This run uses the ASAP7 PDK with modified .lib files. The gates' delay, capacitance and power values were changed, so the results differ from those of the original ASAP7. The other PDK files (.lef, .gds, wire RC) are unchanged.

`config.mk`:
```
export PLATFORM = asap7
export DESIGN_NAME = id_scan_fsm_flat
export DESIGN_NICKNAME = d
export VERILOG_FILES = /design/src/rtl/id_scan_fsm_if.sv /design/src/rtl/id_scan_fsm.sv /design/src/flat_wrapper.sv
export SDC_FILE = /design/constraint.sdc
export NUM_CORES = 1
export LEC_CHECK = 0
export BC_NLDM_LIB_FILES = /design/modified/asap7sc7p5t_AO_RVT_FF_nldm_211120.lib /design/modified/asap7sc7p5t_INVBUF_RVT_FF_nldm_220122.lib /design/modified/asap7sc7p5t_OA_RVT_FF_nldm_211120.lib /design/modified/asap7sc7p5t_SIMPLE_RVT_FF_nldm_211120.lib /design/modified/asap7sc7p5t_SEQ_RVT_FF_nldm_220123.lib
export CAP_MARGIN = 30
export CORE_MARGIN = 0.75
export CORE_UTILIZATION = 62
export CORNER = BC
export CTS_CLUSTER_SIZE = 25
export DETAILED_ROUTE_END_ITERATION = 12
export DONT_BUFFER_PORTS = 1
export PLACE_DENSITY = 0.79
export REMOVE_ABC_BUFFERS = 1
export SYNTH_ARGS = -nofsm -noshare
export SYNTH_HDL_FRONTEND = slang
export SYNTH_SLANG_ARGS = --single-unit
```
`constraint.sdc`:
```
# times in ps, capacitances in fF
create_clock -name clk -period 490 [get_ports clk]
set_input_delay 24.5 -clock clk [delete_from_list [all_inputs] [get_ports clk]]
set_output_delay 24.5 -clock clk [all_outputs]
set_load 10 [all_outputs]
```
`src/rtl/id_scan_fsm_if.sv`:
```
// id_scan_fsm_if: character stream in, identifier status out
interface id_scan_fsm_if #(
    parameter int CHAR_W  = 8,
    parameter int MAX_DIG = 15,
    parameter int CNT_W   = 8
);
    localparam int DW = $clog2(MAX_DIG + 1);
    logic              clr;
    logic              in_valid;
    logic [CHAR_W-1:0] char;
    logic              out;
    logic [DW-1:0]     dig_len;
    logic              id_done;
    logic [CNT_W-1:0]  id_count;
    modport master (output clr, in_valid, char, input out, dig_len, id_done, id_count);
    modport slave  (input clr, in_valid, char, output out, dig_len, id_done, id_count);
endinterface

```
`src/rtl/id_scan_fsm.sv`:
```
// id_scan_fsm: flags a stream ending in <letter><digit>{1..MAX_DIG} and counts completed identifiers
module id_scan_fsm #(
    parameter int CHAR_W   = 8,
    parameter int MAX_DIG  = 15,
    parameter int CNT_W    = 8,
    parameter int ALLOW_US = 0
) (
    input  logic         clk,
    input  logic         rst_n,
    id_scan_fsm_if.slave bus
);
    localparam int DW = $clog2(MAX_DIG + 1);
    localparam logic [CHAR_W-1:0] C_0  = CHAR_W'(8'h30);
    localparam logic [CHAR_W-1:0] C_9  = CHAR_W'(8'h39);
    localparam logic [CHAR_W-1:0] C_LA = CHAR_W'(8'h61);
    localparam logic [CHAR_W-1:0] C_LZ = CHAR_W'(8'h7A);
    localparam logic [CHAR_W-1:0] C_UA = CHAR_W'(8'h41);
    localparam logic [CHAR_W-1:0] C_UZ = CHAR_W'(8'h5A);
    localparam logic [CHAR_W-1:0] C_US = CHAR_W'(8'h5F);

    typedef enum logic [1:0] {IDLE, ALPHA, MATCH} state_t;

    state_t           state, state_nx;
    logic [DW-1:0]    dig_len, dig_nx;
    logic [CNT_W-1:0] id_count, cnt_nx;
    logic             id_done, done_nx;
    logic             is_dig, is_let;

    // classify the character, then pick next state, run length and completion pulse
    always_comb begin
        is_dig   = bus.char >= C_0 && bus.char <= C_9;
        is_let   = (bus.char >= C_LA && bus.char <= C_LZ) || (bus.char >= C_UA && bus.char <= C_UZ) ||
                   (ALLOW_US != 0 && bus.char == C_US);
        state_nx = state;
        dig_nx   = dig_len;
        cnt_nx   = id_count;
        done_nx  = 1'b0;
        if (bus.in_valid) begin
            if (state == MATCH && !is_dig) begin
                done_nx = 1'b1;
                cnt_nx  = &id_count ? id_count : id_count + CNT_W'(1);
            end
            if (is_let) begin
                state_nx = ALPHA;
                dig_nx   = '0;
            end else if (!is_dig) begin
                state_nx = IDLE;
                dig_nx   = '0;
            end else if (state == ALPHA) begin
                state_nx = MATCH;
                dig_nx   = DW'(1);
            end else if (state == MATCH) begin
                state_nx = dig_len == DW'(MAX_DIG) ? IDLE : MATCH;
                dig_nx   = dig_len == DW'(MAX_DIG) ? '0 : dig_len + DW'(1);
            end
        end
    end

    // state and status registers; clr wins over a valid character on the same edge
    always_ff @(posedge clk or negedge rst_n) begin
        if (!rst_n) begin
            state    <= IDLE;
            dig_len  <= '0;
            id_count <= '0;
            id_done  <= 1'b0;
        end else if (bus.clr) begin
            state    <= IDLE;
            dig_len  <= '0;
            id_count <= '0;
            id_done  <= 1'b0;
        end else begin
            state    <= state_nx;
            dig_len  <= dig_nx;
            id_count <= cnt_nx;
            id_done  <= done_nx;
        end
    end

    assign bus.out      = state == MATCH;
    assign bus.dig_len  = dig_len;
    assign bus.id_count = id_count;
    assign bus.id_done  = id_done;
endmodule

```
`src/flat_wrapper.sv`:
```
// flat-port wrapper written by rule: the top's interface ports become plain ports
module id_scan_fsm_flat 
#(
    parameter int CHAR_W   = 8,
    parameter int MAX_DIG  = 15,
    parameter int CNT_W    = 8,
    parameter int ALLOW_US = 0
)
  (clk, rst_n, bus_clr, bus_in_valid, bus_char, bus_out, bus_dig_len, bus_id_done, bus_id_count);
  id_scan_fsm_if #(.CHAR_W(CHAR_W), .MAX_DIG(MAX_DIG), .CNT_W(CNT_W)) bus_i ();
  input  logic clk;
  input  logic rst_n;
  input wire logic [$bits(bus_i.clr)-1:0] bus_clr;
  input wire logic [$bits(bus_i.in_valid)-1:0] bus_in_valid;
  input wire logic [$bits(bus_i.char)-1:0] bus_char;
  output wire logic [$bits(bus_i.out)-1:0] bus_out;
  output wire logic [$bits(bus_i.dig_len)-1:0] bus_dig_len;
  output wire logic [$bits(bus_i.id_done)-1:0] bus_id_done;
  output wire logic [$bits(bus_i.id_count)-1:0] bus_id_count;
  assign bus_i.clr = bus_clr;
  assign bus_i.in_valid = bus_in_valid;
  assign bus_i.char = bus_char;
  assign bus_out = bus_i.out;
  assign bus_dig_len = bus_i.dig_len;
  assign bus_id_done = bus_i.id_done;
  assign bus_id_count = bus_i.id_count;
  id_scan_fsm #(.CHAR_W(CHAR_W), .MAX_DIG(MAX_DIG), .CNT_W(CNT_W), .ALLOW_US(ALLOW_US)) u_core (.clk(clk), .rst_n(rst_n), .bus(bus_i));
endmodule
```
`asap7_excerpts/config.mk`:
```
# Excerpt of asap7/config.mk
# A value set with ?= is a default, which the design's own settings replace.
export DONT_USE_CELLS          = *x1p*_ASAP7* *xp*_ASAP7*
export DONT_USE_CELLS          += SDF* ICG*
export IO_PLACER_H             ?= M4
export IO_PLACER_V             ?= M5
export PLACE_DENSITY ?= 0.60
export MIN_ROUTING_LAYER       ?= M2
export MIN_CLK_ROUTING_LAYER   ?= M4
export MAX_ROUTING_LAYER       ?= M7
```
`asap7_excerpts/tech.lef`:
```
# Excerpt of asap7/lef/asap7_tech_1x_201209.lef
LAYER M2
  TYPE ROUTING ;
  DIRECTION HORIZONTAL ;
  WIDTH 0.018 ;
  PITCH 0.045 0.036 ;
END M2
LAYER M3
  TYPE ROUTING ;
  DIRECTION VERTICAL ;
  PITCH 0.036 ;
  WIDTH 0.018 ;
END M3
LAYER M4
  TYPE ROUTING ;
  DIRECTION HORIZONTAL ;
  PITCH 0.048 ;
  WIDTH 0.024 ;
END M4
LAYER M5
  TYPE ROUTING ;
  DIRECTION VERTICAL ;
  PITCH 0.048 ;
  WIDTH 0.024 ;
END M5
LAYER M6
  TYPE ROUTING ;
  DIRECTION HORIZONTAL ;
  PITCH 0.064 ;
  WIDTH 0.032 ;
END M6
LAYER M7
  TYPE ROUTING ;
  DIRECTION VERTICAL ;
  PITCH 0.064 ;
  WIDTH 0.032 ;
  TYPE ROUTING ;
  DIRECTION VERTICAL ;
END M7
# Excerpt of asap7/lef/asap7sc7p5t_28_R_1x_220121a.lef
SITE asap7sc7p5t
  CLASS CORE ;
  SIZE 0.054 BY 0.270 ;
END asap7sc7p5t
```
`asap7_excerpts/setRC.tcl`:
```
# Excerpt of asap7/setRC.tcl
# kohm/um and fF/um, for estimates until the routed wires are extracted.
set_layer_rc -layer M2 -resistance 4.62311E-02 -capacitance 1.84542E-01
set_layer_rc -layer M3 -resistance 3.63251E-02 -capacitance 1.53955E-01
set_layer_rc -layer M4 -resistance 2.03083E-02 -capacitance 1.89434E-01
set_layer_rc -layer M5 -resistance 1.93005E-02 -capacitance 1.71593E-01
set_layer_rc -layer M6 -resistance 1.18619E-02 -capacitance 1.76146E-01
set_layer_rc -layer M7 -resistance 1.25311E-02 -capacitance 1.47030E-01
set_wire_rc -signal -resistance 3.23151E-02 -capacitance 1.73323E-01
set_wire_rc -clock -resistance 5.13971E-02 -capacitance 1.44549E-01
```
`asap7_excerpts/modified/cells.lib`:
```
/* modified .lib (not the original values) */
/* Excerpt of the modified library that the flow read. It holds, for a selection of cell families,
   the type with the most total area after synthesis of run 1. Some cells of the worst setup path
   after synthesis of run 1 are included. Delay tables are given for some arcs of that path, cut to
   the rows and columns near its slews and loads. Of an arc's conditions, only those that set its
   delay on the path are kept. The other tables are samples, cut to their first index points. All
   files have the units and conditions of the first. Other cells, attributes and tables are omitted.
   */
/* /design/modified/asap7sc7p5t_AO_RVT_FF_nldm_211120.lib (modified) */
library (asap7sc7p5t_AO_RVT_FF_nldm_211120) {
  delay_model : table_lookup;
  capacitive_load_unit (1,ff);
  leakage_power_unit : "1pW";
  time_unit : "1ps";
  voltage_unit : "1V";
  input_threshold_pct_fall : 50;
  input_threshold_pct_rise : 50;
  nom_voltage : 0.77;
  output_threshold_pct_fall : 50;
  output_threshold_pct_rise : 50;
  slew_lower_threshold_pct_fall : 10;
  slew_lower_threshold_pct_rise : 10;
  slew_upper_threshold_pct_fall : 90;
  slew_upper_threshold_pct_rise : 90;
  lu_table_template (delay_template_7x7_x1) {
    variable_1 : input_net_transition;
    variable_2 : total_output_net_capacitance;
  }
  power_lut_template (power_template_7x7_x1) {
    variable_1 : input_transition_time;
    variable_2 : total_output_net_capacitance;
  }
  cell (AO31x2_ASAP7_75t_R) {
    area : 0.23328;
    leakage_power () {
      value : 243.781;
    }
    pin (Y) {
      direction : output;
      function : "(A1 * A2 * A3) + (B)";
      timing () {
        related_pin : "A1";
        timing_sense : positive_unate;
        timing_type : combinational;
        cell_rise (delay_template_7x7_x1) {
          index_1 ("5, 10");
          index_2 ("1.44, 2.88");
          values ( \
            "15.9791, 18.634", \
            "17.4319, 20.0873" \
          );
        }
      }
      internal_power () {
        related_pin : "B";
        when : "(!A1 * !A2 * !A3)";
        rise_power (power_template_7x7_x1) {
          index_1 ("5, 10, 20");
          index_2 ("1.44, 2.88, 5.76");
          values ( \
            "0.136803, 0.145147, 0.153921", \
            "0.127622, 0.13462, 0.143454", \
            "0.12092, 0.125141, 0.129589" \
          );
        }
      }
    }
    pin (A1) {
      direction : input;
      capacitance : 1.24898;
    }
    pin (A2) {
      direction : input;
      capacitance : 1.16925;
    }
    pin (A3) {
      direction : input;
      capacitance : 1.15908;
    }
    pin (B) {
      direction : input;
      capacitance : 1.00593;
    }
  }
}
/* /design/modified/asap7sc7p5t_INVBUF_RVT_FF_nldm_220122.lib (modified) */
library (asap7sc7p5t_INVBUF_RVT_FF_nldm_211120) {
  lu_table_template (delay_template_7x7_x1) {
    variable_1 : input_net_transition;
    variable_2 : total_output_net_capacitance;
  }
  power_lut_template (power_template_7x7_x1) {
    variable_1 : input_transition_time;
    variable_2 : total_output_net_capacitance;
  }
  cell (BUFx6f_ASAP7_75t_R) {
    area : 0.1458;
    leakage_power () {
      value : 602.748;
    }
    pin (Y) {
      direction : output;
      function : "A";
      timing () {
        related_pin : "A";
        timing_sense : positive_unate;
        timing_type : combinational;
        cell_fall (delay_template_7x7_x1) {
          index_1 ("10, 20, 40");
          index_2 ("2.88, 5.76");
          values ( \
            "11.6276, 13.0362", \
            "14.3033, 15.7337", \
            "18.1436, 19.6533" \
          );
        }
      }
    }
    pin (A) {
      direction : input;
      capacitance : 1.0532;
    }
  }
  cell (INVx1_ASAP7_75t_R) {
    area : 0.04374;
    leakage_power () {
      value : 85.4544;
    }
    pin (Y) {
      direction : output;
      function : "!A";
      timing () {
        related_pin : "A";
        timing_sense : negative_unate;
        timing_type : combinational;
        cell_rise (delay_template_7x7_x1) {
          index_1 ("5, 10, 20");
          index_2 ("0.72, 1.44");
          values ( \
            "4.63325, 6.39499", \
            "5.95176, 7.89517", \
            "7.81771, 10.3991" \
          );
        }
      }
      internal_power () {
        related_pin : "A";
        rise_power (power_template_7x7_x1) {
          index_1 ("5, 10, 20");
          index_2 ("0.72, 1.44");
          values ( \
            "0.181092, 0.186508", \
            "0.174361, 0.17762", \
            "0.176712, 0.177986" \
          );
        }
      }
    }
    pin (A) {
      direction : input;
      capacitance : 0.55381;
    }
  }
}
/* /design/modified/asap7sc7p5t_OA_RVT_FF_nldm_211120.lib (modified) */
library (asap7sc7p5t_OA_RVT_FF_nldm_211120) {
  lu_table_template (delay_template_7x7_x1) {
    variable_1 : input_net_transition;
    variable_2 : total_output_net_capacitance;
  }
  cell (OA211x2_ASAP7_75t_R) {
    area : 0.11664;
    pin (Y) {
      direction : output;
      function : "(A1 * B * C) + (A2 * B * C)";
      timing () {
        related_pin : "B";
        timing_sense : positive_unate;
        timing_type : combinational;
        when : "(A1 * A2 * C)";
        cell_fall (delay_template_7x7_x1) {
          index_1 ("5, 10");
          index_2 ("1.44, 2.88, 5.76");
          values ( \
            "30.1737, 33.5708, 38.967", \
            "32.0423, 35.4355, 40.8442" \
          );
        }
      }
    }
    pin (A1) {
      direction : input;
      capacitance : 0.438344;
    }
    pin (A2) {
      direction : input;
      capacitance : 0.462039;
    }
    pin (B) {
      direction : input;
      capacitance : 0.353984;
    }
    pin (C) {
      direction : input;
      capacitance : 0.362281;
    }
  }
  cell (OA21x2_ASAP7_75t_R) {
    area : 0.10206;
    leakage_power () {
      value : 305.454;
    }
    pin (Y) {
      direction : output;
      function : "(A1 * B) + (A2 * B)";
    }
    pin (A1) {
      direction : input;
      capacitance : 0.500869;
    }
    pin (A2) {
      direction : input;
      capacitance : 0.525277;
    }
    pin (B) {
      direction : input;
      capacitance : 0.51542;
    }
  }
}
/* /design/modified/asap7sc7p5t_SIMPLE_RVT_FF_nldm_211120.lib (modified) */
library (asap7sc7p5t_SIMPLE_RVT_FF_nldm_250407) {
  lu_table_template (delay_template_7x7) {
    variable_1 : input_net_transition;
    variable_2 : total_output_net_capacitance;
  }
  cell (AND3x1_ASAP7_75t_R) {
    area : 0.08748;
    cell_leakage_power : 182.485;
    leakage_power () {
      value : 182.485;
    }
    pin (Y) {
      direction : output;
      function : "(A * B * C)";
      timing () {
        related_pin : "A";
        timing_sense : positive_unate;
        timing_type : combinational;
        cell_rise (delay_template_7x7) {
          index_1 ("5, 10");
          index_2 ("0.72, 1.44");
          values ( \
            "16.9965, 19.7588", \
            "18.3515, 21.0985" \
          );
        }
      }
    }
    pin (A) {
      direction : input;
      capacitance : 0.450792;
    }
    pin (B) {
      direction : input;
      capacitance : 0.422588;
    }
    pin (C) {
      direction : input;
      capacitance : 0.445338;
    }
  }
  cell (NAND2x1_ASAP7_75t_R) {
    area : 0.08748;
    cell_leakage_power : 114.646;
    leakage_power () {
      value : 114.646;
    }
    pin (Y) {
      direction : output;
      function : "(!A) + (!B)";
      timing () {
        related_pin : "A";
        timing_sense : negative_unate;
        timing_type : combinational;
        cell_rise (delay_template_7x7) {
          index_1 ("5, 10");
          index_2 ("0.72, 1.44");
          values ( \
            "11.1671, 14.0504", \
            "13.5273, 16.4278" \
          );
        }
      }
    }
    pin (A) {
      direction : input;
      capacitance : 0.938713;
    }
    pin (B) {
      direction : input;
      capacitance : 0.940078;
    }
  }
  cell (NOR2x1_ASAP7_75t_R) {
    area : 0.08748;
    cell_leakage_power : 122.939;
    leakage_power () {
      value : 122.939;
    }
    pin (Y) {
      direction : output;
      function : "(!A * !B)";
      timing () {
        related_pin : "A";
        timing_sense : negative_unate;
        timing_type : combinational;
        cell_rise (delay_template_7x7) {
          index_1 ("5, 10");
          index_2 ("0.72, 1.44, 2.88");
          values ( \
            "7.48223, 9.5654, 13.6398", \
            "8.8262, 10.9759, 15.0707" \
          );
        }
      }
    }
    pin (A) {
      direction : input;
      capacitance : 0.762608;
    }
    pin (B) {
      direction : input;
      capacitance : 0.772933;
    }
  }
  cell (OR4x1_ASAP7_75t_R) {
    area : 0.10206;
    cell_leakage_power : 167.994;
    leakage_power () {
      value : 167.994;
    }
    pin (Y) {
      direction : output;
      function : "(A) + (B) + (C) + (D)";
    }
    pin (A) {
      direction : input;
      capacitance : 0.610945;
    }
    pin (B) {
      direction : input;
      capacitance : 0.57069;
    }
    pin (C) {
      direction : input;
      capacitance : 0.569471;
    }
    pin (D) {
      direction : input;
      capacitance : 0.586312;
    }
  }
  cell (OR4x2_ASAP7_75t_R) {
    area : 0.11664;
    pin (Y) {
      direction : output;
      function : "(A) + (B) + (C) + (D)";
      timing () {
        related_pin : "A";
        timing_sense : positive_unate;
        timing_type : combinational;
        cell_fall (delay_template_7x7) {
          index_1 ("40, 80, 160");
          index_2 ("2.88, 5.76");
          values ( \
            "40.4556, 45.665", \
            "49.3401, 54.6352", \
            "62.7514, 68.1628" \
          );
        }
      }
    }
    pin (A) {
      direction : input;
      capacitance : 0.610966;
    }
    pin (B) {
      direction : input;
      capacitance : 0.570992;
    }
    pin (C) {
      direction : input;
      capacitance : 0.568865;
    }
    pin (D) {
      direction : input;
      capacitance : 0.585635;
    }
  }
  cell (TIEHIx1_ASAP7_75t_R) {
    area : 0.04374;
    cell_leakage_power : 1.22808;
    leakage_power () {
      value : 1.22808;
    }
    pin (H) {
      direction : output;
      function : "1";
    }
  }
  cell (XOR2x2_ASAP7_75t_R) {
    area : 0.16038;
    cell_leakage_power : 386.414;
    leakage_power () {
      value : 386.414;
    }
    pin (Y) {
      direction : output;
      function : "(A * !B) + (!A * B)";
      timing () {
        related_pin : "A";
        timing_sense : non_unate;
        timing_type : combinational;
        cell_rise (delay_template_7x7) {
          index_1 ("5, 10, 20");
          index_2 ("1.44, 2.88");
          values ( \
            "26.9915, 30.0124", \
            "28.7061, 31.7317", \
            "31.6879, 34.7161" \
          );
        }
      }
    }
    pin (A) {
      direction : input;
      capacitance : 0.716995;
    }
    pin (B) {
      direction : input;
      capacitance : 0.778853;
    }
  }
}
/* /design/modified/asap7sc7p5t_SEQ_RVT_FF_nldm_220123.lib (modified) */
library (asap7sc7p5t_SEQ_RVT_FF_nldm_220123) {
  lu_table_template (delay_template_7x7) {
    variable_1 : input_net_transition;
    variable_2 : total_output_net_capacitance;
  }
  power_lut_template (passive_power_template_7x1) {
    variable_1 : input_transition_time;
  }
  cell (DFFASRHQNx1_ASAP7_75t_R) {
    area : 0.37908;
    leakage_power () {
      value : 274.566;
    }
    pin (QN) {
      direction : output;
      function : "IQN";
      timing () {
        related_pin : "CLK";
        timing_sense : non_unate;
        timing_type : rising_edge;
        cell_fall (delay_template_7x7) {
          index_1 ("5, 10, 20");
          index_2 ("2.88, 5.76, 11.52");
          values ( \
            "61.7187, 74.4347, 94.9419", \
            "63.7487, 76.4609, 96.9673", \
            "67.4508, 80.1636, 100.667" \
          );
        }
      }
    }
    pin (CLK) {
      direction : input;
      capacitance : 0.488057;
      internal_power () {
        when : "(!D * !RESETN * !SETN * !QN)";
        rise_power (passive_power_template_7x1) {
          index_1 ("5, 10");
          values ( \
            "0.317775, 0.313177" \
          );
        }
      }
    }
    pin (D) {
      direction : input;
      capacitance : 0.604726;
    }
    pin (RESETN) {
      direction : input;
      capacitance : 0.778822;
    }
    pin (SETN) {
      direction : input;
      capacitance : 1.12953;
    }
    ff (IQN,IQNN) {
      clear : "!SETN";
      clocked_on : "CLK";
      next_state : "!D";
      preset : "!RESETN";
    }
  }
}
```
Results with the modified .lib:
* Yosys cells after proc, flatten, opt, wreduce, memory -nomap -nowiden
Index checks and enable logic that the tools add are counted.
** Storage, ports and cells
- Bits in registers :: 15
- Output and inout port bits :: 14
- Input port bits :: 12
- Word-level logic and storage cells :: 49
** Operators by class
- Reduce and logical (&&, ||, !) cells :: 11
- Equal/unequal tests :: 5
- Muxes and demuxes :: 21
- $add $sub $neg :: 2
- Order comparisons :: 6
** Operators with widths (count)
- 2-to-1 mux 8 bit :: 4
- 2-to-1 mux 4 bit :: 7
- greater-or-equal comparator 8 x 7 -> 1 bit, second input constant :: 2
- <= comparator 8 x 7 -> 1 bit, second input constant :: 2
- 2-to-1 mux 2 bit :: 7
- adder 8 x 1 -> 8 bit, second input constant :: 1
- greater-or-equal comparator 8 x 6 -> 1 bit, second input constant :: 1
- <= comparator 8 x 6 -> 1 bit, second input constant :: 1
- AND reduction 8 bit :: 1
- inequality test 5 bit, second input constant :: 1
- adder 4 x 1 -> 4 bit, second input constant :: 1
- equality test 4 bit, second input constant :: 1
- logical AND 1 bit :: 4
- nonzero test 2 bit :: 2
- 2-to-1 mux 1 bit :: 3
- AND reduction 3 bit :: 1
- equality test 2 x 1 -> 1 bit, second input constant :: 1
- equality test 2 bit, second input constant :: 1
- inequality test 2 bit, second input constant :: 1
- AND reduction 2 bit :: 1
- logical NOT 1 bit :: 1
- logical OR 1 bit :: 1

* Logic depth before layout (Yosys ltp)
Gate-level depths: netlist of run 1.
- Depth in word-level cells :: 8
- Mapped depth :: 7
- Gate-level depth less buffers :: 4

* Least setup slack after synthesis of run 1
Ideal clock, no wire load.
- Path kind :: register to register
- Start point :: reg u_core.id_count[0] (netlist: u_core.bus.id_count[0])
- End point :: reg u_core.id_count[6] (netlist: u_core.bus.id_count[6])
- Cell stages (with the launch flop) :: 6
- Setup time :: 6.0 ps
- Path buffers :: 1
- Data required time :: 484.0 ps
- Clock period less this slack :: 208.5 ps
- Setup slack :: 281.5 ps
- Arrival :: 202.5 ps
- Cell sequence :: DFFASRHQNx1 -> OR4x2 -> OR3x1 -> OR5x1 -> OA211x2 -> BUFx6f
** Between the ends
- Longest elaborated chain between the ends :: 5
- Elaborated cells on any way between the ends :: 8
- Classes of those cells :: 1 x add/sub; 1 x eq/ne; 4 x mux; 2 x reduce/logical
** RTL lines
- start, declared :: line id_scan_fsm.sv:25 : logic [CNT_W-1:0] id_count, cnt_nx;
- start signal, assigned :: line id_scan_fsm.sv:74 : id_count <= cnt_nx;
- adder 8 x 1 -> 8 bit :: line id_scan_fsm.sv:41 : cnt_nx = &id_count ? id_count : id_count + CNT_W'(1);
- 2-to-1 mux 8 bit :: line id_scan_fsm.sv:41
- 2-to-1 mux 8 bit :: line id_scan_fsm.sv:39 : if (state == MATCH && !is_dig) begin
- 2-to-1 mux 8 bit :: line id_scan_fsm.sv:38 : if (bus.in_valid) begin
- 2-to-1 mux 8 bit :: line id_scan_fsm.sv:66 : end else if (bus.clr) begin
Several ways; a longest one is shown, not always the timed one. The select of a mux whose other input is x is not followed.
A chain may end at the register's enable or synchronous reset.

* Final worst setup path of run 1
- Start point :: reg u_core.state[1]
- End point :: reg u_core.id_count[6] (netlist: u_core.bus.id_count[6])
** Between the ends
- Longest elaborated chain between the ends :: 4
** RTL lines
- start, declared :: line id_scan_fsm.sv:23 : state_t state, state_nx;
- start signal, assigned :: line id_scan_fsm.sv:72 : state <= state_nx;
- equality test 2 bit :: line id_scan_fsm.sv:39
- logical AND 1 bit :: line id_scan_fsm.sv:39
- nonzero test 2 bit (no source line)
- AND reduction 3 bit (no source line)
No other way between the ends.

* The excerpt's cells in the synthesized netlist of run 1
** Instances and area
- DFFASRHQNx1 :: count 15, area 5.686 um^2
- AO31x2 :: count 6, area 1.400 um^2
- INVx1 :: count 19, area 0.831 um^2
- AND3x1 :: count 7, area 0.612 um^2
- OR4x1 :: count 6, area 0.612 um^2
- BUFx6f :: count 4, area 0.583 um^2
- NOR2x1 :: count 5, area 0.437 um^2
- OA21x2 :: count 3, area 0.306 um^2
- OA211x2 :: count 2, area 0.233 um^2
- NAND2x1 :: count 2, area 0.175 um^2
- XOR2x2 :: count 1, area 0.160 um^2
- OR4x2 :: count 1, area 0.117 um^2
- TIEHIx1 :: count 1, area 0.044 um^2
- other types (19) :: count 46, area 5.395 um^2
- total :: count 118, area 16.592 um^2

* Worst setup path after synthesis of run 1, arc by arc
Ideal clock, no wire load.
** Launch
- Path kind :: register to register
- Clock arrival at the launching flip-flop :: 0.0 ps
** Arc by arc
- DFFASRHQNx1 :: pins CLK->QN, transitions rise->fall, slew at the input 0.0 ps, output load 3.70 fF, arc delay 63.3 ps, arrival at the output 63.3 ps
- OR4x2 :: pins A->Y, transitions fall->fall, slew at the input 40.6 ps, output load 3.97 fF, arc delay 42.6 ps, arrival at the output 105.9 ps
- OR3x1 :: pins C->Y, transitions fall->fall, slew at the input 19.0 ps, output load 1.11 fF, arc delay 23.5 ps, arrival at the output 129.4 ps
- OR5x1 :: pins E->Y, transitions fall->fall, slew at the input 11.1 ps, output load 0.35 fF, arc delay 30.9 ps, arrival at the output 160.3 ps
- OA211x2 :: pins B->Y, transitions fall->fall, slew at the input 10.0 ps, output load 1.05 fF, arc delay 31.1 ps, arrival at the output 191.4 ps
- BUFx6f :: pins A->Y, transitions fall->fall, slew at the input 12.1 ps, output load 0.60 fF, arc delay 11.1 ps, arrival at the output 202.5 ps
** At the end point
- Arrival :: 202.5 ps
- Data required time :: 484.0 ps
- Setup slack :: 281.5 ps

Results with the modified .lib:
==> results of run 1 <==
==> report_power, final <==
| group | total, mW | switching [mW] | internal (mW) | leakage (nW) |
|---|---|---|---|---|
| sequential | 0.0242 | 0.000264 | 0.0239 | 2.15 |
| clock | 0.0268 | 0.0142 | 0.0126 | 0.477 |
| combinational | 0.00808 | 0.00543 | 0.00264 | 13.5 |
| total | 0.0590 | 0.0199 | 0.0391 | 16.1 |
==> critical path, cell delays in order (launching register included) <==
cell	delay (ps)
DFFASRHQNx1_ASAP7_75t_R	81
INVx1_ASAP7_75t_R	18
AND3x1_ASAP7_75t_R	46
AND4x1_ASAP7_75t_R	31
OA211x2_ASAP7_75t_R	22
==> layout make-up <==
cell class,instances,area [um2]
clock buffer,4,0.3208
fill,133,6.882
inverter,20,0.8894
multi-input combinational,75,9.083
sequential,15,5.686
tap,36,1.050
tie,15,0.6561
timing repair buffer,5,0.3645
==> through the flow <==
step / total power, mW / cell area, um2 / utilization (%) / instances
finish: 0.05902 / 18.05 / 72.40 / 170
global route: 0.06125 / 18.05 / 72.40 / 170
CTS: 0.05890 / 17.98 / 72.11 / 169
detailed placement: 0.03112 / 17.36 / 69.65 / 161
global placement: 0.03105 / 17.36 / 69.65 / 161
floorplan: 0.03065 / 16.32 / - / 125
==> sequential cells by signal (all words and copies together) (netlist names) <==
name,count
u_core.bus.dig_len,4
u_core.bus.id_count,8
u_core.bus.id_done,1
u_core.state,2
==> cell families (layout without fill, tap and decap cells) <==
group / Yosys count / count (layout)
compound gates: 30 / 30
other cells: 1 / 15
xor+xnor: 1 / 1
buf+inv: 27 / 29
simple gates: 44 / 44
flops: 15 / 15
==> Yosys cell counts, drive strengths merged <==
master,count
DFFASRHQN,15
NOR2,5
BUF,7
AO21,6
AND5,4
INV,20
OR4,7
AND4,2
AND2,3
OR3,6
OA211,2
XOR2,1
AOI21,5
NAND2,3
OA21,3
OAI21,2
AO31,6
AO211,3
OR5,4
AND3,7
NOR3,1
TIEHI,1
OR2,2
AO221,2
OA33,1
==> timing repair <==
action / in CTS / in global routing
hold buffers: 4 / 1
endpoints found under the hold margin: 18 / 2
setup buffers: 0 / 0
==> layer usage <==
metal | up-vias | GRT usage, % | wire length (um)
M7 | - | 0 | 0
M6 | 0 | 0 | 0
M5 | 0 | 3.043 | 13
M4 | 19 | 4.012 | 41
M3 | 114 | 18.02 | 144
M2 | 639 | 19.60 | 96
M1 | 445 | - | -
==> how the worst max path moves through the flow <==
stage                                             startpoint                            endpoint  slack [ps]  depth (start not counted)
final                            u_core.state[1]$_DFFE_PN0P_  u_core.bus.id_count[6]$_DFFE_PN0P_         273                          4
after global routing             u_core.state[1]$_DFFE_PN0P_  u_core.bus.id_count[6]$_DFFE_PN0P_         267                          4
after CTS                        u_core.state[1]$_DFFE_PN0P_  u_core.bus.id_count[6]$_DFFE_PN0P_         275                          4
after detailed placement  u_core.bus.id_count[4]$_DFFE_PN0P_  u_core.bus.id_count[5]$_DFFE_PN0P_         277                          4
after global placement    u_core.bus.id_count[4]$_DFFE_PN0P_  u_core.bus.id_count[5]$_DFFE_PN0P_         279                          4
after floorplan           u_core.bus.id_count[4]$_DFFE_PN0P_  u_core.bus.id_count[5]$_DFFE_PN0P_         284                          4
==> summary by stage, run 1 <==
Yosys
The synthesized design contains 15 register bits. The share of synthesized area occupied by flip-flops and latches is 34.27%. Summing the areas of all xor and xnor instances in the mapped netlist gives 0.9666% of the synthesized area. The post-synthesis average cell area is 0.1406 um2. The cell area that synthesis handed to floorplanning was 16.59 um2. The synthesized netlist devotes 26.63% of its cell area to compound gates. The count of cell types in the netlist is 32. Summed over all instances, the cell type with the most area after synthesis is DFFASRHQNx1_ASAP7_75t_R. The simple-gate share of the synthesized area is 27.15%. Of the post-synthesis cell area, the dominant cell type holds 34.27%.

For this run, the number of Yosys warnings is 1. The synthesized netlist cell count is 118. After synthesis, the cell types taking the most area are DFFASRHQNx1_ASAP7_75t_R 34%, AO31x2_ASAP7_75t_R 8.4%, INVx1_ASAP7_75t_R 5.0%. After Yosys synthesis, full adders, half adders and majority gates account for 0% of the synthesized area. The dominant combinational cell family by area after synthesis is simple AND/OR/NAND/NOR gates.

Detailed routing
The number of DRC violations after detailed routing is 0. The per-cell via count in the routed design is 7.159. The starting DRC count in detailed routing is 37. The total routed wirelength is 296 um.

The via total after detailed routing is 1217. The post-detailed-route count of antenna-violating nets is 0. The routed wire length per instance is 1.741 um. The number of iterations in the first detailed-routing pass is 3.

Cells and area
The net total in the final layout is 147. Leaving out fill and tap cells, the most frequent cell in the layout is INVx1_ASAP7_75t_R. The library cells used most frequently in the layout, excluding fill and tap cells, are 19 x INVx1_ASAP7_75t_R, 15 x DFFASRHQNx1_ASAP7_75t_R, 15 x TIEHIx1_ASAP7_75t_R. The area growth from synthesis to layout is 8.787%. The number of inserted diodes is 0. The proportion of layout cells with a drive suffix above 1 is 26.12%.

Place
Detailed placement ended at an HPWL of 224.8 um. The congestion estimate from routability-driven global placement came to 0.5294. OpenSTA, run right after detailed placement, puts the worst setup slack at 277.5 ps. Buffers placed on the I/O ports in this run total 0.

Die
In this run the core area contains 18 standard-cell rows. The die covers 44.53 um2. The placeable core area is 24.93 um2. The number of primary I/O pins is 26. In this run the vertical extent of the chip is 6.673 um. Once the floorplan was initialized, standard cells occupied 66.55% of the core. The width of the die is 6.673 um.

Flow run
The max-capacitance violation count is 0.

CTS
At the later pin of the worst-skew pair, clock insertion delay measures 27 ps. After clock tree synthesis, the clock-pin slew on the worst setup and hold paths is 17 ps. The level count of the clock H-tree is 1.

The root buffer cell is BUFx2_ASAP7_75t_R. Post-CTS repair changed the size of 0 cells. Buffers inserted during clock tree synthesis total 3.

Counting every sink on the clock net gives 15. The maximum count of clock buffers along a single path is 2. TritonCTS built the clock tree.

Global routing
After global routing the overflow that remains totals 0. The number of global-route vias before repair is 1092. The overall track demand over capacity in global routing is 9.061%. The pin count of the biggest net entering global routing is 16.

The wire length of the first global-routing pass is 493 um.

Status
The checks that failed: negative hold slack. The flow ran to the end, but the final reports show violations.

Critical path
The worst setup path is captured at a register. The required time at the worst-slack endpoint is 500 ps. Counting cells, the worst reg-to-reg path comes to 4. The critical register-to-register path startpoint is u_core.state[1]$_DFFE_PN0P_. The biggest fanout along the worst timing path is 8. The worst setup path is launched from a register. The signal arrival time at the worst endpoint is 227 ps. The reg-to-reg critical path endpoint is u_core.bus.id_count[6]$_DFFE_PN0P_. The critical path is of the register to register type. In this run the register-to-register setup slack is 273 ps.

Timing
On the final layout, the worst clock skew is 1.684 ps. Across all setup checks in the final design, the least slack found is 272.9 ps. Final hold analysis gives a worst-case slack of -0.4218 ps. The max-slew violation count is 0. The final critical path takes up 44.30% of the cycle. Setup repair after global routing left no endpoint under its margin. The worst pin sits at a relative slew slack of 76.74%. The final hold violation count came to 6. In the final timing run, aggregate negative setup slack is 0 ps. The final period demand of the worst path is 217.1 ps.

The worst-margin pin slew is 74.42 ps. Timing would allow up to 4607 MHz. The final-report setup violation count is 0.

Power and ir drop
The worst-case IR drop observed on VDD is 0.001731 V. The total power per unit cell area is 3270 mW/mm2. The static leakage is 16.09 nW.

Worst hold path
The worst min-delay path class is input pin to async pin.
No activity file was read; power rests on OpenSTA's default activity.
==> run 2: changes to the inputs <==
==> constraint.sdc (replaced) <==
# times in ps, capacitances in fF
create_clock -name clk -period 210 [get_ports clk]
set_input_delay 10.5 -clock clk [delete_from_list [all_inputs] [get_ports clk]]
set_output_delay 10.5 -clock clk [all_outputs]
set_load 10 [all_outputs]
Results with the modified .lib:
==> run 2 against run 1 <==
Net effect:
- the flow now finishes without violations
- global-route usage increased by 1.2 points
- sequential cell count unchanged
- largest cell class unchanged
- combinational power grew to 2.9 times the previous value
- non-clock buffer count is 28 higher
- total power up 130%
- clock power grew 110%
- setup slack worse by 250 ps
- via count is 10% higher
- largest power group unchanged
- first-iteration DRC count fell by 11%
- clock-buffer cell count shrank 1
- critical endpoint unchanged
==> summary by stage, run 2 (synthesis results as in run 1) <==
Status
The flow ran to the end, and the final reports show no timing, DRC or antenna violations.

Timing
Setup violations remaining at the end of the flow were counted as 0. Timing would allow up to 5210 MHz. The final setup TNS is 0 ps. The headroom to the max-slew limit is 80.46%.

The final hold violation count came to 0. Subtracting the final worst setup slack from the clock period gives 191.9 ps. Setup repair after global routing left no endpoint under its margin. After layout, the worst path uses 91.40% of the clock period. Across all setup checks in the final design, the least slack found is 18.07 ps. At the pin with the least slew margin, the transition time is 62.52 ps. The max-slew violation count came to 0. Clock skew on the completed layout was measured at 2.604 ps.

Die
During I/O placement, the number of pins put on the boundary was 26. The die height is 6.673 um. The initial utilization of the core area, before any placement, comes to 66.55%. The total die area is 44.53 um2. The width of the die is 6.673 um. The region available for standard cell placement spans 24.93 um2. In this run the core area contains 18 standard-cell rows.

Global routing
For this run the aggregate overflow at the end of global routing stands at 0. Across every metal layer, demand over resource in global routing totals 10.24%. Entering global routing, the biggest net connects 16 pins. The wire length of the first global-routing pass is 556 um. The number of global-route vias before repair came to 1260.

Critical path
The reg-to-reg critical path endpoint is u_core.bus.id_count[6]$_DFFE_PN0P_. In this design, the stage delay of the slowest critical-path cell is 66 ps. By startpoint and endpoint, the worst setup path is classified as register to register.

The signal on the critical path passes through OR4x2 -> OR3x1 -> OR5x1 -> OA211x2. Broken down by cell family, the worst path's largest delay share belongs to simple AND/OR/NAND/NOR gates. The element type at the critical path start is a register.

STA classifies the critical path endpoint as a register. The biggest fanout along the worst timing path is 3. The number of buffers and inverters on the critical path is 0.

Data on the critical path is required at its endpoint by 234 ps. The critical register-to-register path startpoint is u_core.bus.id_count[2]$_DFFE_PN0P_. The cell with the largest stage delay on the worst path is DFFASRHQNx1_ASAP7_75t_R. Setup slack on the worst reg-to-reg path comes out at 18 ps. The depth of the most critical reg-to-reg path is 4.

STA puts the critical path data arrival time at 216 ps.

Detailed routing
The routed wire length per instance is 1.677 um. After detailed routing, the number of vias per cell comes to 6.768. The number of DRC violations after detailed routing is 0. After detailed routing, the total wire length is 332 um. The M4 wirelength from detailed routing is 53 um. Detailed routing placed a total of 161 um of wire on M3. The number of iterations in the first detailed-routing pass is 2. The post-detailed-route count of antenna-violating nets is 0.

For this block, the via count after detailed routing is 1340. For this block, wires on M2 add up to 105 um. The first routing iteration left 33 violations.

CTS
The latest clock arrival within the worst-skew pair is 28 ps. The maximum count of clock buffers along a single path is 2. Counting the buffers created by CTS gives 3. After clock tree synthesis, the clock-pin slew on the worst setup and hold paths is 18 ps. TritonCTS built the clock tree. After clock tree synthesis, the repair step resized 0 gates. The level count of the clock H-tree is 1. The clock drives 15 sinks. Clock tree synthesis selected as its root buffer the cell BUFx2_ASAP7_75t_R.

Place
Summing all placed instances gives a cell area of 19.29 um2. The placer's final routability congestion estimate is 0.5237. During placement, the flow inserted port buffers numbering 0. The HPWL after detailed placement is 248.6 um. The post-place setup slack is 23.62 ps.

Cells and area
The design area is 20.38 um2. Counting the fill cells in the layout gives 119. The net total in the final layout is 175. The area used by sequential logic in the layout is 5.686 um2. The core utilization of the finished layout is 81.75%.

The area growth from synthesis to layout is 22.85%. The number of inserted diodes is 0. The flip-flop count of the largest register after layout is 8.

More flip-flops sit in one register than any other, and that register is u_core.bus.id_count. The library cells used most frequently in the layout, excluding fill and tap cells, are 22 x BUFx3_ASAP7_75t_R, 19 x INVx1_ASAP7_75t_R, 15 x DFFASRHQNx1_ASAP7_75t_R, 15 x TIEHIx1_ASAP7_75t_R, 14 x BUFx2_ASAP7_75t_R. The leading cell type in the layout, fill and taps excluded is BUFx3_ASAP7_75t_R. The area taken by multi-input logic gates is 9.083 um2.

The proportion of layout cells with a drive suffix above 1 is 38.89%. The largest registers in the layout are u_core.bus.id_count x8, u_core.bus.dig_len x4, u_core.state x2.

Power and ir drop
The largest voltage drop on the vdd net is 0.002936 V. After layout, the design draws a total of 0.1366 mW. In this run the static leakage power is 23.09 nW.

The total power per unit cell area is 6700 mW/mm2.

Worst hold path
The min-delay analysis places its worst path in the category input pin to register. The worst hold endpoint is u_core.bus.dig_len[3]$_DFFE_PN0P_. The instance count along the most critical hold path is 3. The startpoint identified for the worst hold timing path is bus_in_valid.

Flow run
The max-capacitance violation count is 0.
run 2: changes by cell type in the layout (fill, tap and decap cells not counted):
cell / previous run / this run
BUFx3_ASAP7_75t_R: 0 / 22
BUFx2_ASAP7_75t_R: 8 / 14
BUFx4_ASAP7_75t_R: 1 / 0
INVx3_ASAP7_75t_R: 0 / 1
run 2: layout make-up:
cell class	instances	area share, %
inverters	20	4.363
clock inverters	1	0.3577
flip-flops and latches	15	27.90
multi-input cells	75	44.56
tie cells	15	3.219
well taps	36	5.150
repair buffers	33	13.38
clock buffers	3	1.073
run 2: how the worst max path moves through the flow:
stage,start,endpoint,slack [ps],cells past startpoint
2_1_floorplan,u_core.bus.id_count[4]$_DFFE_PN0P_,u_core.bus.id_count[5]$_DFFE_PN0P_,4,4
3_3_place_gp,u_core.bus.id_count[2]$_DFFE_PN0P_,u_core.bus.id_count[6]$_DFFE_PN0P_,24,4
3_5_place_dp,u_core.bus.id_count[2]$_DFFE_PN0P_,u_core.bus.id_count[6]$_DFFE_PN0P_,24,4
4_1_cts,u_core.bus.id_count[2]$_DFFE_PN0P_,u_core.bus.id_count[6]$_DFFE_PN0P_,20,4
5_1_grt,u_core.bus.id_count[2]$_DFFE_PN0P_,u_core.bus.id_count[6]$_DFFE_PN0P_,15,4
6_report,u_core.bus.id_count[2]$_DFFE_PN0P_,u_core.bus.id_count[6]$_DFFE_PN0P_,18,4
run 2: stage by stage:
stage                     instances  hold WS, ps
final                           198       0.3339
after global routing            198      0.05301
after CTS                       198      0.04881
after detailed placement        183       -11.69
after global placement          183       -11.67
after floorplan                 125       -11.81
run 2: timing repair:
action	4_1_cts	5_1_grt
hold buffers	11	0
setup buffers	0	0
endpoints found under the hold margin	29	0
run 2: worst register-to-register path, stage by stage, from the launching register on:
cell	delay (ps)
DFFASRHQNx1_ASAP7_75t_R	66
OR4x2_ASAP7_75t_R	37
OR3x1_ASAP7_75t_R	24
OR5x1_ASAP7_75t_R	32
OA211x2_ASAP7_75t_R	30
run 2: power by group:
| group | leakage (nW) | total [mW] | switching, mW | internal [mW] |
|---|---|---|---|---|
| clock network | 0.430 | 0.0570 | 0.0356 | 0.0215 |
| logic | 20.5 | 0.0236 | 0.0152 | 0.00834 |
| registers | 2.15 | 0.0559 | 0.000224 | 0.0557 |
| total | 23.1 | 0.137 | 0.0510 | 0.0855 |
run 2: routing by layer:
metal / track usage, % / share of wire, % / vias to the layer above
M4: 4.501 / 16 / 19
M7: 0 / 0 / -
M2: 22.51 / 32 / 686
M1: - / - / 501
M3: 19.83 / 48 / 134
M5: 3.753 / 3.6 / 0
M6: 0 / 0 / 0
==> run 3: changes to the inputs <==
--- a/config.mk
+++ b/config.mk
@@ -8,13 +8,14 @@
 export BC_NLDM_LIB_FILES = /design/modified/asap7sc7p5t_AO_RVT_FF_nldm_211120.lib /design/modified/asap7sc7p5t_INVBUF_RVT_FF_nldm_220122.lib /design/modified/asap7sc7p5t_OA_RVT_FF_nldm_211120.lib /design/modified/asap7sc7p5t_SIMPLE_RVT_FF_nldm_211120.lib /design/modified/asap7sc7p5t_SEQ_RVT_FF_nldm_220123.lib
 export CAP_MARGIN = 30
 export CORE_MARGIN = 0.75
-export CORE_UTILIZATION = 62
+export CORE_UTILIZATION = 55
 export CORNER = BC
 export CTS_CLUSTER_SIZE = 25
 export DETAILED_ROUTE_END_ITERATION = 12
 export DONT_BUFFER_PORTS = 1
-export PLACE_DENSITY = 0.79
+export PLACE_DENSITY = 0.72
 export REMOVE_ABC_BUFFERS = 1
+export SLEW_MARGIN = 15
 export SYNTH_ARGS = -nofsm -noshare
 export SYNTH_HDL_FRONTEND = slang
 export SYNTH_SLANG_ARGS = --single-unit
Results with the modified .lib:
==> run 3 against run 2 <==
Net effect:
- final area up 0.29%
- final cell count up 1.5%
- clock power rose by 9.3%
- clock skew is 0.69 ps lower
- global-route usage fell by 1.8 points
- sequential power about the same
- critical path type unchanged
- largest power group unchanged
- highest routed layer unchanged
==> summary by stage, run 3 (synthesis results as in run 1) <==
Status
The run finished with clean final reports.

Place
The placer's final routability congestion estimate is 0.4865. Prior to clock tree synthesis, the placed netlist has a worst setup slack of 22.13 ps. The total placed cells including tap cells is 186.

The half-perimeter wire length of the detailed placement result is 244.4 um. Buffers placed on the I/O ports in this run total 0.

Timing
The max-slew violation count was 0. Timing would allow up to 5215 MHz. The smallest setup slack after layout is 18.26 ps.

The final hold violation count came to 0. Setup repair after global routing left no endpoint under its margin. The headroom to the max-slew limit is 80.56%. The worst-margin pin slew is 62.21 ps.

Setup violations remaining at the end of the flow were counted as 0. The worst path needs 191.7 ps of the cycle, external delays included. The worst hold margin is 1.748 ps. The final setup TNS is 0 ps.

The share of the clock period used by the worst path is 91.31%. Across the routed clock network, the largest skew measured is 1.919 ps.

CTS
The latest clock arrival within the worst-skew pair is 27 ps. The CTS buffer count is 3. The clock-pin slew on the worst setup and hold paths is 17 ps. The clock tree from TritonCTS is built. The number of setup buffers added after CTS is 0. The CTS sink count is 15. The tree is rooted in a BUFx2_ASAP7_75t_R. The maximum count of clock buffers along a single path is 2.

The level count of the clock H-tree is 1.

Detailed routing
The pre-antenna-repair detailed-routing pass consisted of 3 iterations. The starting DRC count in detailed routing is 60. The total routed wirelength is 321 um. The total M3 wirelength after detailed routing is 153 um. The M4 wirelength from detailed routing is 31 um. The routed length on M2 is 125 um. After detailed routing, the number of remaining DRC violations is 0.

Detailed routing inserted a total of 1286 vias. The highest layer touched by signal routing is M5. The routed wire length per instance is 1.597 um.

The post-detailed-route count of antenna-violating nets is 0. The per-cell via count in the routed design is 6.398.

Cells and area
In the final layout, the multi-input gates occupy 9.083 um2. In the final layout, the registers with the most flip-flops are u_core.bus.id_count x8, u_core.bus.dig_len x4, u_core.state x2. In the layout the commonest cells are 21 x BUFx3_ASAP7_75t_R, 19 x INVx1_ASAP7_75t_R, 15 x DFFASRHQNx1_ASAP7_75t_R, 15 x TIEHIx1_ASAP7_75t_R, 14 x BUFx2_ASAP7_75t_R. The register name with the most flops is u_core.bus.id_count. Registers take 5.686 um2. The count of filler cells inserted in the layout is 153.

The count of cells in the finished layout, fillers not included, comes to 201. The net total in the final layout is 174. The proportion of layout cells with a drive suffix above 1 is 38.51%. 0 antenna diodes ended up in the layout. Leaving out fill and tap cells, the most frequent cell in the layout is BUFx3_ASAP7_75t_R.

The register with the most flip-flops in the layout has 8 of them. The area growth from synthesis to layout is 23.20%.

Worst hold path
The worst hold endpoint is u_core.state[0]$_DFFE_PN0P_. The worst min-delay path class is input pin to register. Along the worst hold path, the cell count comes to 3. The hold path startpoint is bus_in_valid.

Die
The die covers 48.89 um2. The core region is 29.45 um2. Once the floorplan was initialized, standard cells occupied 56.34% of the core.

The width of the die is 6.992 um. The die height is 6.992 um. The number of rows in the core area is 20.

During I/O placement, the number of pins put on the boundary was 26.

Critical path
The signal arrival time at the worst endpoint is 214 ps. The critical register-to-register path startpoint is u_core.bus.id_count[1]$_DFFE_PN0P_. Setup slack on the worst reg-to-reg path comes out at 18 ps. The critical path capture point type is a register. Of all nets on the critical path, the largest fanout is 4. Walking the worst path, the cells encountered are OR4x2 -> OR3x1 -> OR5x1 -> OA211x2. For this design, the slowest cell found on the critical path is DFFASRHQNx1_ASAP7_75t_R. On the worst path, the slowest cell contributes a delay of 66 ps. The reg-to-reg critical path endpoint is u_core.bus.id_count[6]$_DFFE_PN0P_. The required time at the worst-slack endpoint is 232 ps. Together, buffers and inverters on the worst path number 0. Grouping stages by cell kind, the critical path spends the most delay in simple AND/OR/NAND/NOR gates. The element type at the critical path start is a register.

The worst setup path is of the register to register kind. The depth of the most critical reg-to-reg path is 4.

Flow run
The max-capacitance violation count is 0.

Power and ir drop
In this run the static leakage power is 22.84 nW. The total power per unit cell area is 6906 mW/mm2. IR analysis of the VDD net gives a maximum drop of 0.004309 V.

Global routing
The overall track demand over capacity in global routing is 8.434%. The first global-routing pass estimated 535 um of wire. The number of global-route vias before repair came to 1247. The total congestion overflow is 0. The pin count of the biggest net entering global routing is 16.
==> run 3: final cells by class <==
class / instances / share of cell area [%]
multi-input cells: 75 / 44.44
flip-flops and latches: 15 / 27.82
repair buffers: 32 / 12.91
well taps: 40 / 5.706
inverters: 20 / 4.351
tie cells: 15 / 3.210
clock buffers: 4 / 1.569
==> run 3: how the worst max path moves through the flow <==
stage / to / slack [ps] / from / depth (start not counted)
floorplan: u_core.bus.id_count[5]$_DFFE_PN0P_ / 4 / u_core.bus.id_count[4]$_DFFE_PN0P_ / 4
global placement: u_core.bus.id_count[6]$_DFFE_PN0P_ / 24 / u_core.bus.id_count[2]$_DFFE_PN0P_ / 4
detailed placement: u_core.bus.id_count[6]$_DFFE_PN0P_ / 22 / u_core.bus.id_count[2]$_DFFE_PN0P_ / 4
CTS: u_core.bus.id_count[6]$_DFFE_PN0P_ / 18 / u_core.bus.id_count[1]$_DFFE_PN0P_ / 4
global route: u_core.bus.id_count[6]$_DFFE_PN0P_ / 13 / u_core.bus.id_count[1]$_DFFE_PN0P_ / 4
finish: u_core.bus.id_count[6]$_DFFE_PN0P_ / 18 / u_core.bus.id_count[1]$_DFFE_PN0P_ / 4
==> run 3: repair_timing <==
| action | CTS | global route |
|---|---|---|
| hold endpoints to repair | 29 | 0 |
| resized for setup | 0 | 0 |
| hold buffers | 11 | 0 |
==> run 3: per-layer routing <==
| layer | track usage, % | vias up |
|---|---|---|
| M7 | 0 | - |
| M6 | 0 | 0 |
| M5 | 3.161 | 0 |
| M4 | 3.223 | 15 |
| M3 | 16.74 | 65 |
| M2 | 18.27 | 707 |
| M1 | - | 499 |
==> run 3: stage by stage <==
step	utilization (%)	power, mW	cell area (um2)
after floorplan	-	0.07148	16.32
after global placement	65.59	0.07306	19.32
after detailed placement	65.59	0.07321	19.32
after CTS	69.41	0.1421	20.44
after global routing	69.41	0.1472	20.44
final	69.41	0.1412	20.44
==> run 3: power breakdown <==
group	total (mW)	internal, mW	switching [mW]
Combinational	0.0228	0.00804	0.0148
Sequential	0.0560	0.0558	0.000238
Clock	0.0623	0.0294	0.0329
Total	0.141	0.0932	0.0480
==> run 3: worst min-delay path: stages <==
cell                 delay (ps)
AO211x2_ASAP7_75t_R          19
OAI21x1_ASAP7_75t_R           5
BUFx2_ASAP7_75t_R            11
